$ cat src/rtl/pong_display_pkg.sv
// Shared types and constants for the Pong score display path.
package pong_display_pkg;

  localparam int unsigned NUM_DIGITS = 4;
  localparam int unsigned DIG_IDX_W  = 2;
  localparam int unsigned DIGIT_W    = 4;

  localparam int unsigned DIG_P1_ONES = 0;
  localparam int unsigned DIG_P1_TENS = 1;
  localparam int unsigned DIG_P2_ONES = 2;
  localparam int unsigned DIG_P2_TENS = 3;

  localparam logic [DIGIT_W-1:0] BLANK_CODE_DEFAULT = 4'hF;

  typedef enum logic [2:0] {
    ST_IDLE,
    ST_CONVERT,
    ST_SETUP,
    ST_STROBE,
    ST_HOLD,
    ST_DONE
  } disp_state_e;

endpackage

$ cat src/rtl/score_bcd_split.sv
// Saturating loader plus one repeated-subtract-by-10 step per cycle,
// splitting a binary score into tens and ones.
module score_bcd_split
  import pong_display_pkg::*;
#(
  parameter int unsigned SCORE_W   = 7,
  parameter int unsigned SCORE_MAX = 99
) (
  input  logic               clock,
  input  logic               reset,
  input  logic               load,
  input  logic               step,
  input  logic [SCORE_W-1:0] score,
  output logic [DIGIT_W-1:0] tens,
  output logic [DIGIT_W-1:0] ones,
  output logic               ready
);

  logic [SCORE_W-1:0] rem;
  logic [SCORE_W-1:0] rem_sat_c;
  logic [SCORE_W-1:0] rem_sub_c;

  always_comb begin
    rem_sat_c = (score > SCORE_W'(SCORE_MAX)) ? SCORE_W'(SCORE_MAX) : score;
    rem_sub_c = rem - SCORE_W'(10);
  end

  // ready is registered alongside the remainder it describes
  always_ff @(posedge clock) begin
    if (!reset) begin
      rem   <= '0;
      tens  <= '0;
      ready <= 1'b1;
    end else if (load) begin
      rem   <= rem_sat_c;
      tens  <= '0;
      ready <= (rem_sat_c < SCORE_W'(10));
    end else if (step && !ready) begin
      rem   <= rem_sub_c;
      tens  <= tens + DIGIT_W'(1);
      ready <= (rem_sub_c < SCORE_W'(10));
    end
  end

  assign ones = DIGIT_W'(rem);

endmodule

$ cat src/rtl/score_display_ctrl.sv
// Converts two scores to decimal and writes the four digit drivers one at a
// time over a shared value bus with setup/strobe/hold spacing.
module score_display_ctrl
  import pong_display_pkg::*;
#(
  parameter int unsigned        SCORE_W       = 7,
  parameter int unsigned        SCORE_MAX     = 99,
  parameter int unsigned        BLANK_LEADING = 0,
  parameter logic [DIGIT_W-1:0] BLANK_CODE    = BLANK_CODE_DEFAULT
) (
  input  logic                  clock,
  input  logic                  reset,
  input  logic                  score_valid,
  input  logic [SCORE_W-1:0]    score_p1,
  input  logic [SCORE_W-1:0]    score_p2,
  output logic [DIGIT_W-1:0]    digit_value,
  output logic [NUM_DIGITS-1:0] digit_update,
  output logic                  busy,
  output logic                  done
);

  disp_state_e           state, state_nxt;
  logic [DIG_IDX_W-1:0]  idx, idx_nxt, idx_inc_c;
  logic [DIGIT_W-1:0]    value_nxt;
  logic [NUM_DIGITS-1:0] update_nxt;
  logic                  busy_nxt, done_nxt;

  logic                  pend_valid, pend_valid_nxt;
  logic [SCORE_W-1:0]    pend_p1, pend_p1_nxt;
  logic [SCORE_W-1:0]    pend_p2, pend_p2_nxt;

  logic                  load_c, convert_c;
  logic [SCORE_W-1:0]    load_p1_c, load_p2_c;

  logic [DIGIT_W-1:0]    p1_tens, p1_ones, p2_tens, p2_ones;
  logic                  p1_ready, p2_ready;
  logic [DIGIT_W-1:0]    digit_c [NUM_DIGITS];

  score_bcd_split #(.SCORE_W(SCORE_W), .SCORE_MAX(SCORE_MAX)) u_split_p1 (
    .clock (clock),
    .reset (reset),
    .load  (load_c),
    .step  (convert_c),
    .score (load_p1_c),
    .tens  (p1_tens),
    .ones  (p1_ones),
    .ready (p1_ready)
  );

  score_bcd_split #(.SCORE_W(SCORE_W), .SCORE_MAX(SCORE_MAX)) u_split_p2 (
    .clock (clock),
    .reset (reset),
    .load  (load_c),
    .step  (convert_c),
    .score (load_p2_c),
    .tens  (p2_tens),
    .ones  (p2_ones),
    .ready (p2_ready)
  );

  // Digit table in strobe order, with optional leading-zero blanking
  always_comb begin
    digit_c[DIG_P1_ONES] = p1_ones;
    digit_c[DIG_P1_TENS] = p1_tens;
    digit_c[DIG_P2_ONES] = p2_ones;
    digit_c[DIG_P2_TENS] = p2_tens;
    if (BLANK_LEADING != 0) begin
      if (p1_tens == '0) digit_c[DIG_P1_TENS] = BLANK_CODE;
      if (p2_tens == '0) digit_c[DIG_P2_TENS] = BLANK_CODE;
    end
  end

  always_comb begin
    state_nxt      = state;
    idx_nxt        = idx;
    idx_inc_c      = idx + DIG_IDX_W'(1);
    value_nxt      = digit_value;
    update_nxt     = '0;
    pend_valid_nxt = pend_valid;
    pend_p1_nxt    = pend_p1;
    pend_p2_nxt    = pend_p2;
    load_c         = 1'b0;
    load_p1_c      = score_p1;
    load_p2_c      = score_p2;
    convert_c      = 1'b0;

    // Requests outside IDLE park in a single overwrite-on-newer slot
    if (score_valid && (state != ST_IDLE)) begin
      pend_valid_nxt = 1'b1;
      pend_p1_nxt    = score_p1;
      pend_p2_nxt    = score_p2;
    end

    case (state)
      ST_IDLE: begin
        if (score_valid || pend_valid) begin
          load_c         = 1'b1;
          pend_valid_nxt = 1'b0;
          if (!score_valid) begin
            load_p1_c = pend_p1;
            load_p2_c = pend_p2;
          end
          state_nxt = ST_CONVERT;
        end
      end
      ST_CONVERT: begin
        convert_c = 1'b1;
        if (p1_ready && p2_ready) begin
          idx_nxt   = '0;
          value_nxt = digit_c[DIG_P1_ONES];
          state_nxt = ST_SETUP;
        end
      end
      ST_SETUP: begin
        update_nxt = NUM_DIGITS'(1) << idx;
        state_nxt  = ST_STROBE;
      end
      ST_STROBE: begin
        state_nxt = ST_HOLD;
      end
      ST_HOLD: begin
        if (idx != DIG_IDX_W'(NUM_DIGITS - 1)) begin
          idx_nxt   = idx_inc_c;
          value_nxt = digit_c[idx_inc_c];
          state_nxt = ST_SETUP;
        end else begin
          state_nxt = ST_DONE;
        end
      end
      ST_DONE: begin
        state_nxt = ST_IDLE;
      end
      default: begin
        state_nxt = ST_IDLE;
      end
    endcase

    busy_nxt = (state_nxt == ST_CONVERT) || (state_nxt == ST_SETUP) ||
               (state_nxt == ST_STROBE)  || (state_nxt == ST_HOLD);
    done_nxt = (state_nxt == ST_DONE);
  end

  always_ff @(posedge clock) begin
    if (!reset) begin
      state        <= ST_IDLE;
      idx          <= '0;
      digit_value  <= '0;
      digit_update <= '0;
      busy         <= 1'b0;
      done         <= 1'b0;
      pend_valid   <= 1'b0;
      pend_p1      <= '0;
      pend_p2      <= '0;
    end else begin
      state        <= state_nxt;
      idx          <= idx_nxt;
      digit_value  <= value_nxt;
      digit_update <= update_nxt;
      busy         <= busy_nxt;
      done         <= done_nxt;
      pend_valid   <= pend_valid_nxt;
      pend_p1      <= pend_p1_nxt;
      pend_p2      <= pend_p2_nxt;
    end
  end

endmodule

$ cat config.mk
export PLATFORM = asap7
export DESIGN_NAME = score_display_ctrl
export DESIGN_NICKNAME = d
export VERILOG_FILES = /design/src/rtl/pong_display_pkg.sv /design/src/rtl/score_bcd_split.sv /design/src/rtl/score_display_ctrl.sv
export SDC_FILE = /design/constraint.sdc
export NUM_CORES = 1
export LEC_CHECK = 0
export BUFFER_PORTS_ARGS = -buffer_cell BUFx2_ASAP7_75t_R
export CAP_MARGIN = 20
export CORE_ASPECT_RATIO = 0.9
export CORE_MARGIN = 1
export CORE_UTILIZATION = 40
export CORNER = BC
export DETAILED_ROUTE_END_ITERATION = 6
export HOLD_SLACK_MARGIN = 10.0
export PLACE_DENSITY_LB_ADDON = 0.1
export REMOVE_ABC_BUFFERS = 1
export SLEW_MARGIN = 20
export SYNTH_ARGS = -nofsm -noshare
export SYNTH_HDL_FRONTEND = slang
export SYNTH_HIERARCHICAL = 1
export SYNTH_MINIMUM_KEEP_SIZE = 0
export SYNTH_SLANG_ARGS = --single-unit
$ cat constraint.sdc
# times in ps, capacitances in fF
create_clock -name clock -period 270 [get_ports clock]
set_input_delay 40.5 -clock clock [delete_from_list [all_inputs] [get_ports clock]]
set_output_delay 40.5 -clock clock [all_outputs]
set_load 0.5 [all_outputs]
* Word level (Yosys, flattened, before mapping)
Index checks and enable logic that the tools add are counted. W data, S select, Z words.
Word-level totals: flip-flop bits (word level) 54, output and inout bits 10, input port bits 17, logic and storage cells 95
Operators by class: $add $sub $neg 5, equal/unequal tests 12, reduce and logical (&&, ||, !) cells 18, mux-type cells 35, bitwise operators 2, shift operators 1, $lt $le $gt $ge 7
Operators with widths (count):
- $mux W7 | 12
- $lt A7 B4 Y1 const B | 4
- $mux W4 | 4
- $pmux W3 S5 | 1
- $gt A7 B7 Y1 const B | 2
- $sub A7 B4 Y7 const B | 2
- $eq A3 B2 Y1 const B | 4
- $mux W1 | 10
- $eq A3 B3 Y1 const B | 3
- $mux W3 | 3
- $add A4 B1 Y4 const B | 2
- $bmux W4 S2 | 1
- $pmux W4 S2 | 1
- $eq A3 B1 Y1 const B | 2
- $ne A2 B2 Y1 const B | 3
- $reduce_bool A2 Y1 | 3
- $logic_and A1 B1 Y1 | 4
- $logic_or A1 B1 Y1 | 4
- $mux W2 | 2
- $pmux W2 S2 | 1
- $shl A1 B2 Y4 const A | 1
- $ge A3 B3 Y1 const B | 1
- $logic_not A3 Y1 | 1
- $not A2 Y3 | 1
- 7 further kinds | 8

* Logic depth before layout (Yosys ltp)
Gate-level depths: netlist (run 1).
depth after elaboration 7, mapped depth 12

* Modules after synthesis
Netlist (run 1), hierarchy kept.
By module, submodules not included:
- score_display_ctrl | times used 1, area each 22.366 sq um, cells an instance 175
- score_bcd_split | times used 2, area each 10.279 sq um, cells an instance 84

* Least setup slack after synthesis (run 1)
No wires, ideal clock.
path kind reg-to-reg, start point register state[0], end point register u_split_p1.ready, stages on the path, launching flop included 12, data required time 254.9 ps, slack 26.2 ps, arrival 228.6 ps, cells stage by stage DFFHQNx1 > INVx1 > OR3x2 > OR3x1 > BUFx6f > BUFx12f > NOR2x1 > AO21x2 > NAND2x1 > OA211x2 > OAI21x1 > AO21x1
Between the ends: word-level cells in the longest chain between the ends 6
RTL lines:
- start, declared | line score_display_ctrl.sv:22 | disp_state_e state, state_nxt;
- start signal, assigned | line score_display_ctrl.sv:155 | state <= state_nxt;
- $logic_not A3 Y1 * | line score_display_ctrl.sv:94 | case (state)
- $mux W7 * | line score_display_ctrl.sv:94
- named net load_p1_c[5] | line score_display_ctrl.sv:33 | logic [SCORE_W-1:0] load_p1_c, load_p2_c;
- $gt A7 B7 Y1 | line score_bcd_split.sv:24 | rem_sat_c = (score > SCORE_W'(SCORE_MAX)) ? SCORE_W'(SCORE_MAX) : score;
- $mux W7 * | line score_bcd_split.sv:24
- $lt A7 B4 Y1 * | line score_bcd_split.sv:37 | ready <= (rem_sat_c < SCORE_W'(10));
- $mux W1 * | line score_bcd_split.sv:34 | end else if (load) begin
- end signal, assigned | line score_bcd_split.sv:37
- end signal, assigned | line score_bcd_split.sv:41 | ready <= (rem_sub_c < SCORE_W'(10));
- end, declared | line score_bcd_split.sv:16 | output logic ready
The timed path passes the listed nets; every way through them passes the cells marked *. A chain may end at the register's enable or synchronous reset.

* Worst setup path after layout (run 1)
start point register state[1], end point register u_split_p1.ready
The elaborated chain is that of the path after synthesis.

==> results of run 1 <==
==> cells in the mapped netlist, types with 2 or more instances <==
cell	n
INVx2_ASAP7_75t_R	2
NAND2x1_ASAP7_75t_R	24
OR4x1_ASAP7_75t_R	5
AND4x2_ASAP7_75t_R	2
AO221x1_ASAP7_75t_R	3
AND3x1_ASAP7_75t_R	28
BUFx2_ASAP7_75t_R	13
OAI21x1_ASAP7_75t_R	2
OR3x1_ASAP7_75t_R	7
BUFx6f_ASAP7_75t_R	4
NOR2x1_ASAP7_75t_R	17
OA21x2_ASAP7_75t_R	28
AND2x2_ASAP7_75t_R	19
AND4x1_ASAP7_75t_R	4
INVx1_ASAP7_75t_R	36
DFFHQNx1_ASAP7_75t_R	54
AOI21x1_ASAP7_75t_R	2
AO21x1_ASAP7_75t_R	23
XOR2x1_ASAP7_75t_R	2
AND2x4_ASAP7_75t_R	2
AO21x2_ASAP7_75t_R	18
OA211x2_ASAP7_75t_R	20
XNOR2x1_ASAP7_75t_R	2
BUFx3_ASAP7_75t_R	4
OR2x2_ASAP7_75t_R	3
XNOR2x2_ASAP7_75t_R	12
==> worst max path at each step <==
stage | slack [ps] | cells past startpoint | endpoint | from
floorplan | -13 | 8 | u_split_p1/rem[2]$_SDFFE_PN0P_ | state[0]$_SDFF_PN0_
global placement | 32 | 10 | u_split_p2/ready$_SDFFE_PN1P_ | state[1]$_SDFF_PN0_
detailed placement | 28 | 10 | u_split_p1/ready$_SDFFE_PN1P_ | state[1]$_SDFF_PN0_
CTS | 30 | 10 | u_split_p1/ready$_SDFFE_PN1P_ | state[1]$_SDFF_PN0_
global route | 22 | 10 | u_split_p1/ready$_SDFFE_PN1P_ | state[1]$_SDFF_PN0_
finish | 28 | 10 | u_split_p1/ready$_SDFFE_PN1P_ | state[1]$_SDFF_PN0_
==> flip-flops by register name (all words and copies together) (netlist names) <==
name              cells
busy                  1
state                 3
pend_p1               7
idx                   2
digit_update          4
u_split_p1/ready      1
u_split_p2/tens       4
pend_valid            1
u_split_p2/ready      1
u_split_p1/rem        7
digit_value           4
done                  1
u_split_p1/tens       4
pend_p2               7
u_split_p2/rem        7
==> area by class of cell <==
class / instances / area [sq um]
flip-flops and latches: 54 / 15.7
fillers: 561 / 58.8
repair buffers: 31 / 2.39
clock buffers: 7 / 1.39
clock inverters: 1 / 0.0729
inverters: 39 / 1.76
well taps: 72 / 2.10
multi-input cells: 228 / 23.3
==> per-stage QoR <==
step	power, mW	instances
floorplan	0.775	321
global route	1.11	432
detailed placement	0.835	424
finish	1.07	432
global placement	0.836	424
CTS	1.08	432
==> power breakdown <==
group	total [mW]	internal (mW)	switching (mW)	leakage, nW
clock network	0.251	0.145	0.106	1.34
logic	0.376	0.206	0.169	19.9
registers	0.446	0.396	0.0495	8.76
total	1.07	0.748	0.325	30.0
==> worst max-delay path, delay by kind of cell, from the launching register on <==
family,cells,cell delay [ps]
AND/OR/NAND/NOR,4,77
AO/OA/AOI/OAI,4,67
flip-flops,1,49
buffers and inverters,2,36
==> logic make-up after synthesis <==
kind of cell | after synthesis | synth area share [%]
flip-flops | 54 | 36.7
XOR/XNOR | 16 | 6.11
AO/OA/AOI/OAI | 97 | 23.5
buffers and inverters | 61 | 9.10
AND/OR/NAND/NOR | 115 | 24.6
==> routing by layer <==
layer	track usage [%]	routed length (um)
M2	14.9	341
M3	10.5	308
M4	1.79	40
M5	1.37	8
M6	0	0
M7	0	0
==> summary by stage, run 1 <==
Placed design
In this run the cell area measured after placement is 45.3 sq um. Buffers placed on the I/O ports in this run total 26. Routability-driven placement finished with a final weighted congestion of 0.505.

The placement-stage worst setup slack is 28.2 ps. Detailed placement ended at an HPWL of 505 um.

Cells and area
The post-route netlist has 41.4% of its cells at a drive strength greater than 1. The layout overhead on the synthesized area is 8.86%. In the layout the commonest cells are DFFHQNx1_ASAP7_75t_R (54), INVx1_ASAP7_75t_R (36), AND3x1_ASAP7_75t_R (28), OA21x2_ASAP7_75t_R (28), BUFx2_ASAP7_75t_R (26). In the final design database the tool counted 376 nets. The most common cell after layout, fill and taps aside is DFFHQNx1_ASAP7_75t_R.

Cells fill 44.3% of the core in the end. The repair_antennas step left the layout with diodes totalling 0. Once layout is done, the placed cells without fillers occupy 46.7 sq um.

Drt
The total via count after detailed routing is 2772. For this run, design rule violations remaining after detail routing come to 0. The via density per instance is 6.42. The wire length per cell after detailed routing is 1.62 um. The count of antenna-violating nets left after detailed routing is 0. Before antenna repair, the detailed router went through 4 iterations. The number of design-rule violations left by the first detailed-router iteration is 63. The total routed wirelength is 699 um.

Timing
Setup total negative slack on the finished layout was measured at 0 ps. Once routing completed, OpenROAD measured the worst setup slack at 28.3 ps. Hold is met by 14.1 ps. Static timing analysis puts the maximum clock frequency at 4.14 GHz. The worst clock skew is 3.09 ps. The final hold violation count is 0. The minimum period implied by the final worst setup slack is 242 ps. Setup violations remaining at the end of the flow were counted as 0. The max-slew violation count is 0. The final critical-path share of the clock period is 89.5%. At the pin with the least slew margin, the transition time is 125 ps. Setup repair after global routing left no endpoint under its margin. The worst-case headroom to the max-slew limit is 61.0%.

Yosys
The synthesized netlist cell count is 343. The distinct cell type count after synthesis is 33. The area share of the leading cell type in the synthesized netlist is 36.7%. The async set or reset register ratio after synthesis is 0%. The largest area contributor in the synthesized netlist is DFFHQNx1_ASAP7_75t_R.

The total number of yosys warnings is 34. Sorting the synthesized cells by area gives the leading types as DFFHQNx1_ASAP7_75t_R (37%), OA21x2_ASAP7_75t_R (6.7%), AND3x1_ASAP7_75t_R (5.7%). After synthesis the cells add up to 42.9 sq um. The average instance in the mapped netlist occupies 0.125 sq um. The flop and latch count out of synthesis is 54.

The flip-flop cell with the highest count after synthesis is DFFHQNx1_ASAP7_75t_R. Sequential cells were found to cover 36.7% of the synthesized design area.

Die
The floorplan die height is 11.8 um. The core region area is 106 sq um. The starting density of the core is 40.7%. The die covers 153 sq um. 27 I/O pins were placed. The number of placement rows is 36. The overall die width is 12.9 um.

Min path
The class of the tightest hold or removal check is in2reg. The worst hold path begins at score_p2[0]. The endpoint with the worst hold slack is pend_p2[0]$_SDFFE_PN0P_. Along the worst hold path, the cell count comes to 2.

CTS
TritonCTS built the clock tree. The master cell of the clock root buffer is BUFx4_ASAP7_75t_R. After clock tree synthesis, the setup repair step added 0 buffers. The maximum level of the CTS H-tree is 2. The post-cts sizing count is 0.

The post-CTS clock slew at the launch and capture registers of the worst setup and hold paths is 23 ps. The hold-fix buffer count after cts is 0. The clock latency on the worst-skew pair is 45 ps. The number of buffers created by CTS is 5. The clock sink count is 54.

The longest clock path from root to sink contains 2 buffers.

Power and ir drop
The leakage component of the power is 30.0 nW. Across the VDD grid, the largest voltage drop is 7.03 mV. The areal power density over the cells is 23000 mW/mm^2.

Setup path
The register-to-register path setup slack is 28 ps. The maximum cell stage delay along the critical path is 49 ps. Along the worst path, the maximum fanout reaches 28. The worst setup path is of the reg2reg kind. Data arrives at the worst endpoint at 280 ps.

In this run the critical register-to-register path is launched from state[1]$_SDFF_PN0_. Traced cell by cell, the critical path runs through INVx1 > OR3x2 > OR3x1 > BUFx6f > NOR2x1 > AO21x2 > NAND2x1 > OA211x2 > OAI21x1 > AO21x1. The slowest library cell on the worst path is DFFHQNx1_ASAP7_75t_R. The type of origin of the critical path is a flop. STA puts the critical path data required time at 308 ps. The count of cells along the worst register-to-register path is 10. The end of the worst register-to-register path is u_split_p1/ready$_SDFFE_PN1P_. STA classifies the critical path endpoint as a flop.

Outcome
The run finished with clean final reports.

Global route
The first global-routing pass estimated 1.18 mm of wire. The number of global-route vias before repair is 2579. The total congestion overflow after global routing is 0.

The largest net degree at the start of global routing is 46. For this run, the total global-route usage over all layers was measured as 5.81%.

Run
Across the run, the number of max-cap violations was 0.
Power figures use the tool's default switching activity.
==> inputs of run 2 (changes only) <==
PLACE_DENSITY_LB_ADDON = 0.25   (was 0.1)
==> run 2 against run 1 <==
Compared with the run above:
- sequential power hardly changed
- count of clock-buffer cells in the layout is 1 higher
- critical path depth is the same
- sequential cell count stayed put
- maximum frequency up 1.2%
- power shrank 6.9%
- routed wire length fell by 2.9%
- cell area fell by 1.3%
- clock power is 28% lower
- largest power group unchanged
==> summary by stage, run 2 (synthesis results as in run 1) <==
Setup path
The type of origin of the critical path is a flop. In this run the worst setup path begins at state[1]$_SDFF_PN0_. STA classifies the critical path endpoint as a flop. The worst register-to-register path begins at state[1]$_SDFF_PN0_. The largest driver fanout on the critical path came to 28 (unchanged). The endpoint required time on the critical path is 307 ps (about the same). The data arrival time of the critical path is 276 ps (-4 ps). The critical path class is reg2reg.

Timing
The final hold slack is 14.6 ps (+0.479 ps). The count of endpoints failing setup in the final report is 0 (unchanged). The worst clock skew is 3.22 ps (+0.130 ps). The max-slew violation count is 0 (unchanged). The setup TNS after final layout came to 0 ps (unchanged). The final critical-path share of the clock period is 88.5% (-1.0 points). The worst-case headroom to the max-slew limit is 65.8% (+4.8 points). The maximum clock frequency is 4.18 GHz (+1.2%). The final hold violation count is 0 (unchanged). The slew of the pin with the lowest slew margin is 110 ps (-15.3 ps). The minimum period implied by the final worst setup slack came to 239 ps (-2.78 ps). Setup repair after global routing left no endpoint under its margin.

Cells and area
The layout overhead on the synthesized area is 7.44%. The net count of the finished layout is 375 (-0.27%). The layout filler cell count came to 572 (+2.0%). The final instance count without filler cells came to 431 (-0.23%). Leaving out fill and tap cells, the most frequent cell in the layout is DFFHQNx1_ASAP7_75t_R.

The share of layout cells above drive strength 1 is 41.2% (-0.16 points). The top cell types in the final layout, fill and taps aside, are DFFHQNx1_ASAP7_75t_R (54), INVx1_ASAP7_75t_R (36), AND3x1_ASAP7_75t_R (28), OA21x2_ASAP7_75t_R (28), BUFx2_ASAP7_75t_R (27). The number of diodes was 0 (unchanged).

Drt
The count of antenna-violating nets left after detailed routing came to 0 (unchanged). The total routed wirelength was 679 um (-2.9%). The number of design-rule violations left by the first detailed-router iteration was 62 (-1.6%).

The wire length per cell after detailed routing was 1.58 um (-2.6%). The first-pass iteration count of the detailed router is 2 (-2). The via density per instance came to 6.38 (-0.56%). The number of DRC violations after detailed routing came to 0 (unchanged). The total via count after detailed routing is 2750 (-0.79%).

Min path
The class of the tightest hold or removal check is in2reg. The startpoint identified for the worst hold timing path is score_p2[5].

Global route
The number of global-route vias before repair was 2578 (-0.039%). The global-route usage over all layers is 5.51% (-0.31 points). The largest net degree at the start of global routing is 46 (unchanged). The first-pass GRT wire length is 1.12 mm (-4.8%). The total congestion overflow after global routing came to 0 (unchanged).

CTS
The post-CTS setup buffer count is 0 (unchanged). The hold-fix buffer count after cts was 0 (unchanged). The clock latency on the worst-skew pair was 45 ps (about the same). The clock sink count is 54 (unchanged). The master cell of the clock root buffer is BUFx4_ASAP7_75t_R. The number of buffers created by CTS is 5 (unchanged). The maximum level of the CTS H-tree is 2 (unchanged).

The CTS tree is built. The post-cts sizing count was 0 (unchanged). The post-CTS clock slew at the launch and capture registers of the worst setup and hold paths came to 23 ps (about the same). The buffer levels on the longest clock path is 2 (unchanged).

Placed design
The post-placement cell count is 423 (-0.24%). The detailed placer's ending HPWL is 492 um (-2.6%). The final RePlAce weighted congestion is 0.504 (-0.14%). The number of port buffers is 26 (unchanged).

Power and ir drop
The total power came to 998 uW (-6.9%). The cell-internal power is 684 uW (-8.6%). The areal power density over the cells is 21600 mW/mm^2 (-5.7%). The switching part of the total power is 31.5% (+1.3 points). The switching power is 315 uW (-3.1%). The leakage component of the power is 29.3 nW (-2.2%). The maximum ir drop on the vdd rail was 4.98 mV (-29%). The clock share of power is 18.0% (-5.4 points). The logic gate share of total power is 37.3% (+2.3 points).

The portion of total power attributed to sequential cells is 44.7% (+3.1 points).

Run
The max-capacitance violation count is 0 (unchanged).

Die
The overall die width was 12.9 um (unchanged). The number of top-level pins is 27 (unchanged). The overall die area is 153 sq um (unchanged). The floorplan die height is 11.8 um (unchanged). The starting density of the core is 40.7% (unchanged). The core region area is 106 sq um (unchanged). The number of placement rows is 36 (unchanged).

Outcome
The flow ran to the end, and the final reports show no timing, DRC or antenna violations.
## run 2: worst paths after layout
path	endpoint	slack, ps	depth (start not counted)
hold reg to reg	u_split_p2/tens[2]$_SDFFE_PP0P_	49	2
setup / recovery	u_split_p1/ready$_SDFFE_PN1P_	31	10
hold / removal	pend_p2[5]$_SDFFE_PN0P_	15	2
setup reg to reg	u_split_p1/ready$_SDFFE_PN1P_	31	10
## run 2: power by group through the flow
stage	clock (mW)	sequential (mW)	combinational (mW)
floorplan	0	0.457	0.319
global placement	0	0.459	0.372
detailed placement	0	0.459	0.372
CTS	0.181	0.447	0.374
global route	0.189	0.451	0.390
finish	0.180	0.447	0.372
## run 2: critical path, stage by stage, from the launching register on
cell,delay (ps)
DFFHQNx1_ASAP7_75t_R,48
INVx1_ASAP7_75t_R,14
OR3x2_ASAP7_75t_R,31
OR3x1_ASAP7_75t_R,24
BUFx6f_ASAP7_75t_R,22
NOR2x1_ASAP7_75t_R,10
AO21x2_ASAP7_75t_R,17
NAND2x1_ASAP7_75t_R,11
OA211x2_ASAP7_75t_R,28
OAI21x1_ASAP7_75t_R,9
AO21x1_ASAP7_75t_R,12
## run 2: metrics by stage
step           utilization, %  instance area, sq um  worst slack, ps
3_5_place_dp             42.8                  45.2             28.1
6_report                 43.7                  46.1             31.0
4_1_cts                  43.7                  46.1             31.9
2_1_floorplan               -                  40.8            -12.7
3_3_place_gp             42.8                  45.2             32.7
5_1_grt                  43.7                  46.1             24.7
## run 2: routing by layer
metal	part of all wire [%]	vias to the layer above	track usage [%]	wire, um
M1	-	1174	-	-
M2	47	1475	14.1	322
M3	43	90	9.80	295
M4	7.7	11	2.21	52
M5	1.3	0	0.906	9
M6	0	0	0	0
M7	0	-	0	0
## run 2: layout make-up
class | count | area, sq um | share of cell area (%)
timing repair buffer | 30 | 2.30 | 5.00
tap | 72 | 2.10 | 4.55
inverter | 39 | 1.76 | 3.83
sequential | 54 | 15.7 | 34.1
multi-input combinational | 228 | 23.3 | 50.5
clock buffer | 8 | 0.933 | 2.02
==> inputs of run 3 (changes only) <==
CORE_MARGIN = default   (was 1)
CTS_BUF_LIST = BUFx8_ASAP7_75t_R   (was default)
==> run 3 against run 2 <==
Compared with the run above:
- count of clock-buffer cells in the layout shrank 2
- clock skew shrank 0.92 ps
- largest power group unchanged
- via count grew 0.51%
- sequential power about the same
- power up 2.5%
- first-iteration DRC count grew 18%
- core utilization up 0.21 points
==> summary by stage, run 3 (synthesis results as in run 1) <==
Power and ir drop
The clock share of power is 19.8% (+1.8 points). The leakage component of the power is 29.5 nW (+0.76%). The logic gate share of total power is 36.4% (-0.9 points).

The maximum ir drop on the vdd rail was 6.52 mV (+31%). The portion of total power attributed to sequential cells came to 43.9% (-0.8 points). The areal power density over the cells is 22100 mW/mm^2 (+2.0%). The switching part of the total power was 31.0% (-0.48 points). The switching power is 318 uW (+0.92%).

The total power is 1.02 mW (+2.5%). The cell-internal power is 706 uW (+3.2%).

Global route
The largest net degree at the start of global routing came to 46 (unchanged). The total congestion overflow after global routing is 0 (unchanged). The first-pass GRT wire length is 1.12 mm (unchanged). The number of global-route vias before repair came to 2566 (-0.47%).

The global-route usage over all layers came to 5.51% (about the same).

Cells and area
The layout overhead on the synthesized area is 7.95%. The net count of the finished layout is 375 (unchanged). The most common cell after layout, fill and taps aside is DFFHQNx1_ASAP7_75t_R. The share of layout cells above drive strength 1 is 40.9% (-0.28 points). The number of diodes came to 0 (unchanged). The library cells used most frequently in the layout, excluding fill and tap cells, are DFFHQNx1_ASAP7_75t_R (54), INVx1_ASAP7_75t_R (37), AND3x1_ASAP7_75t_R (28), OA21x2_ASAP7_75t_R (28), BUFx2_ASAP7_75t_R (26).

Setup path
The worst setup path is of the reg2reg kind. The worst setup path is captured at a flop. On the critical path, the stage with the largest delay is an instance of DFFHQNx1_ASAP7_75t_R. The count of cells along the worst register-to-register path is 10 (unchanged). The launch point of the critical path is state[1]$_SDFF_PN0_. The type of origin of the critical path is a flop. The data arrival time of the critical path is 268 ps (-8 ps). The critical path goes through INVx1 > OR3x2 > OR3x1 > BUFx6f > NOR2x1 > AO21x2 > NAND2x1 > OA211x2 > OAI21x1 > AO21x1. The endpoint required time on the critical path is 300 ps (-7 ps). In this run the critical register-to-register path is launched from state[1]$_SDFF_PN0_. The largest driver fanout on the critical path came to 28 (unchanged). The maximum cell stage delay along the critical path is 47 ps (-2 ps).

CTS
The CTS tree is built. The hold-fix buffer count after cts came to 0 (unchanged). The maximum level of the CTS H-tree came to 2 (unchanged). The tree is rooted in a BUFx8_ASAP7_75t_R. The clock latency on the worst-skew pair came to 38 ps (-7 ps). The post-CTS setup buffer count was 0 (unchanged). The number of buffers created by CTS is 5 (unchanged). The clock sink count is 54 (unchanged). The post-cts sizing count is 0 (unchanged). The buffer levels on the longest clock path is 2 (unchanged). The post-CTS clock slew at the launch and capture registers of the worst setup and hold paths is 15 ps (-8 ps).

Timing
The final hold violation count came to 0 (unchanged). The minimum period implied by the final worst setup slack is 238 ps (-0.990 ps). The worst-case headroom to the max-slew limit was 65.4% (-0.32 points). The slew of the pin with the lowest slew margin is 111 ps (+1.03 ps). The max-slew violation count was 0 (unchanged). The post-route worst setup slack was 32.0 ps (+0.990 ps). Setup repair after global routing left no endpoint under its margin. The count of endpoints failing setup in the final report is 0 (unchanged). The final critical-path share of the clock period is 88.1% (-0.37 points). The worst clock skew is 2.30 ps (-0.918 ps). The maximum clock frequency is 4.20 GHz (+0.42%). The final hold slack is 22.6 ps (+7.97 ps).

Placed design
The placement-stage worst setup slack is 28.1 ps (unchanged). The detailed placer's ending HPWL was 492 um (unchanged). The final RePlAce weighted congestion came to 0.504 (unchanged). The number of port buffers is 26 (unchanged).

Drt
The number of design-rule violations left by the first detailed-router iteration is 73 (+18%). The wire length per cell after detailed routing is 1.59 um (+0.74%). The via density per instance came to 6.41 (+0.51%). The total M4 wirelength after detailed routing was 51 um (-1.9%). The count of antenna-violating nets left after detailed routing is 0 (unchanged). The number of DRC violations after detailed routing is 0 (unchanged). The total routed wirelength is 684 um (+0.74%). The total via count after detailed routing is 2764 (+0.51%). The M3 layer wire length in the routed design is 296 um (+0.34%).

The wire length on M2 was 326 um (+1.2%). The first-pass iteration count of the detailed router is 3 (+1).

Run
The max-capacitance violation count was 0 (unchanged).

Die
The overall die width is 12.9 um (unchanged). The core region area was 106 sq um (unchanged). The overall die area is 153 sq um (unchanged).

The number of placement rows came to 36 (unchanged). The number of top-level pins is 27 (unchanged). The floorplan die height is 11.8 um (unchanged). The starting density of the core is 40.7% (unchanged).

Min path
The tightest min-delay check is of the in2reg type. The source of the worst hold timing path is score_p2[3]. The count of cells along the worst hold path is 2 (unchanged).

Outcome
The flow ran to the end, and the final reports show no timing, DRC or antenna violations.
-- run 3: cell types whose count changed in the layout (fill, tap and decap cells not counted) --
cell and delta:
BUFx4_ASAP7_75t_R -5, BUFx4f_ASAP7_75t_R -1, BUFx2_ASAP7_75t_R -1, BUFx12_ASAP7_75t_R -1, INVx2_ASAP7_75t_R +1, INVx1_ASAP7_75t_R +1
BUFx8_ASAP7_75t_R +6
-- run 3: metrics by stage --
stage | instance area [sq um] | TNS [ps] | utilization, % | instances
floorplan | 40.8 | -54.1 | - | 321
global placement | 45.2 | 0 | 42.8 | 423
detailed placement | 45.2 | 0 | 42.8 | 423
CTS | 46.3 | 0 | 43.9 | 431
global route | 46.3 | 0 | 43.9 | 431
finish | 46.3 | 0 | 43.9 | 431
-- run 3: worst paths after layout --
kind,endpoint,slack [ps]
max,u_split_p1/ready$_SDFFE_PN1P_,32
min,pend_p2[3]$_SDFFE_PN0P_,23
max reg2reg,u_split_p1/ready$_SDFFE_PN1P_,32
min reg2reg,pend_valid$_SDFF_PN0_,49
-- run 3: area by class of cell --
| cell class | instances | area, sq um |
|---|---|---|
| fill | 571 | 59.2 |
| clock buffer | 6 | 1.05 |
| inverter | 39 | 1.76 |
| tap | 72 | 2.10 |
| sequential | 54 | 15.7 |
| timing repair buffer | 30 | 2.30 |
| multi-input combinational | 228 | 23.3 |
| clock inverter | 2 | 0.102 |
-- run 3: critical path: cells and delay by family, from the launching register on --
kind            cells  cell delay [ps]
flops               1               47
buf+inv             2               36
compound gates      4               66
simple gates        4               77
-- run 3: power groups by stage --
stage	Combinational, mW	Sequential [mW]	Clock, mW
2_1_floorplan	0.319	0.457	0
3_3_place_gp	0.372	0.459	0
3_5_place_dp	0.372	0.459	0
4_1_cts	0.374	0.449	0.205
5_1_grt	0.390	0.453	0.212
6_report	0.372	0.449	0.202
-- run 3: routing by layer --
layer	vias to the layer above	share of wire, %	global-route usage [%]
M1	1174	-	-
M2	1484	48	14.1
M3	94	43	9.70
M4	12	7.5	2.21
M5	0	1.3	1.07
M6	0	0	0
M7	-	0	0
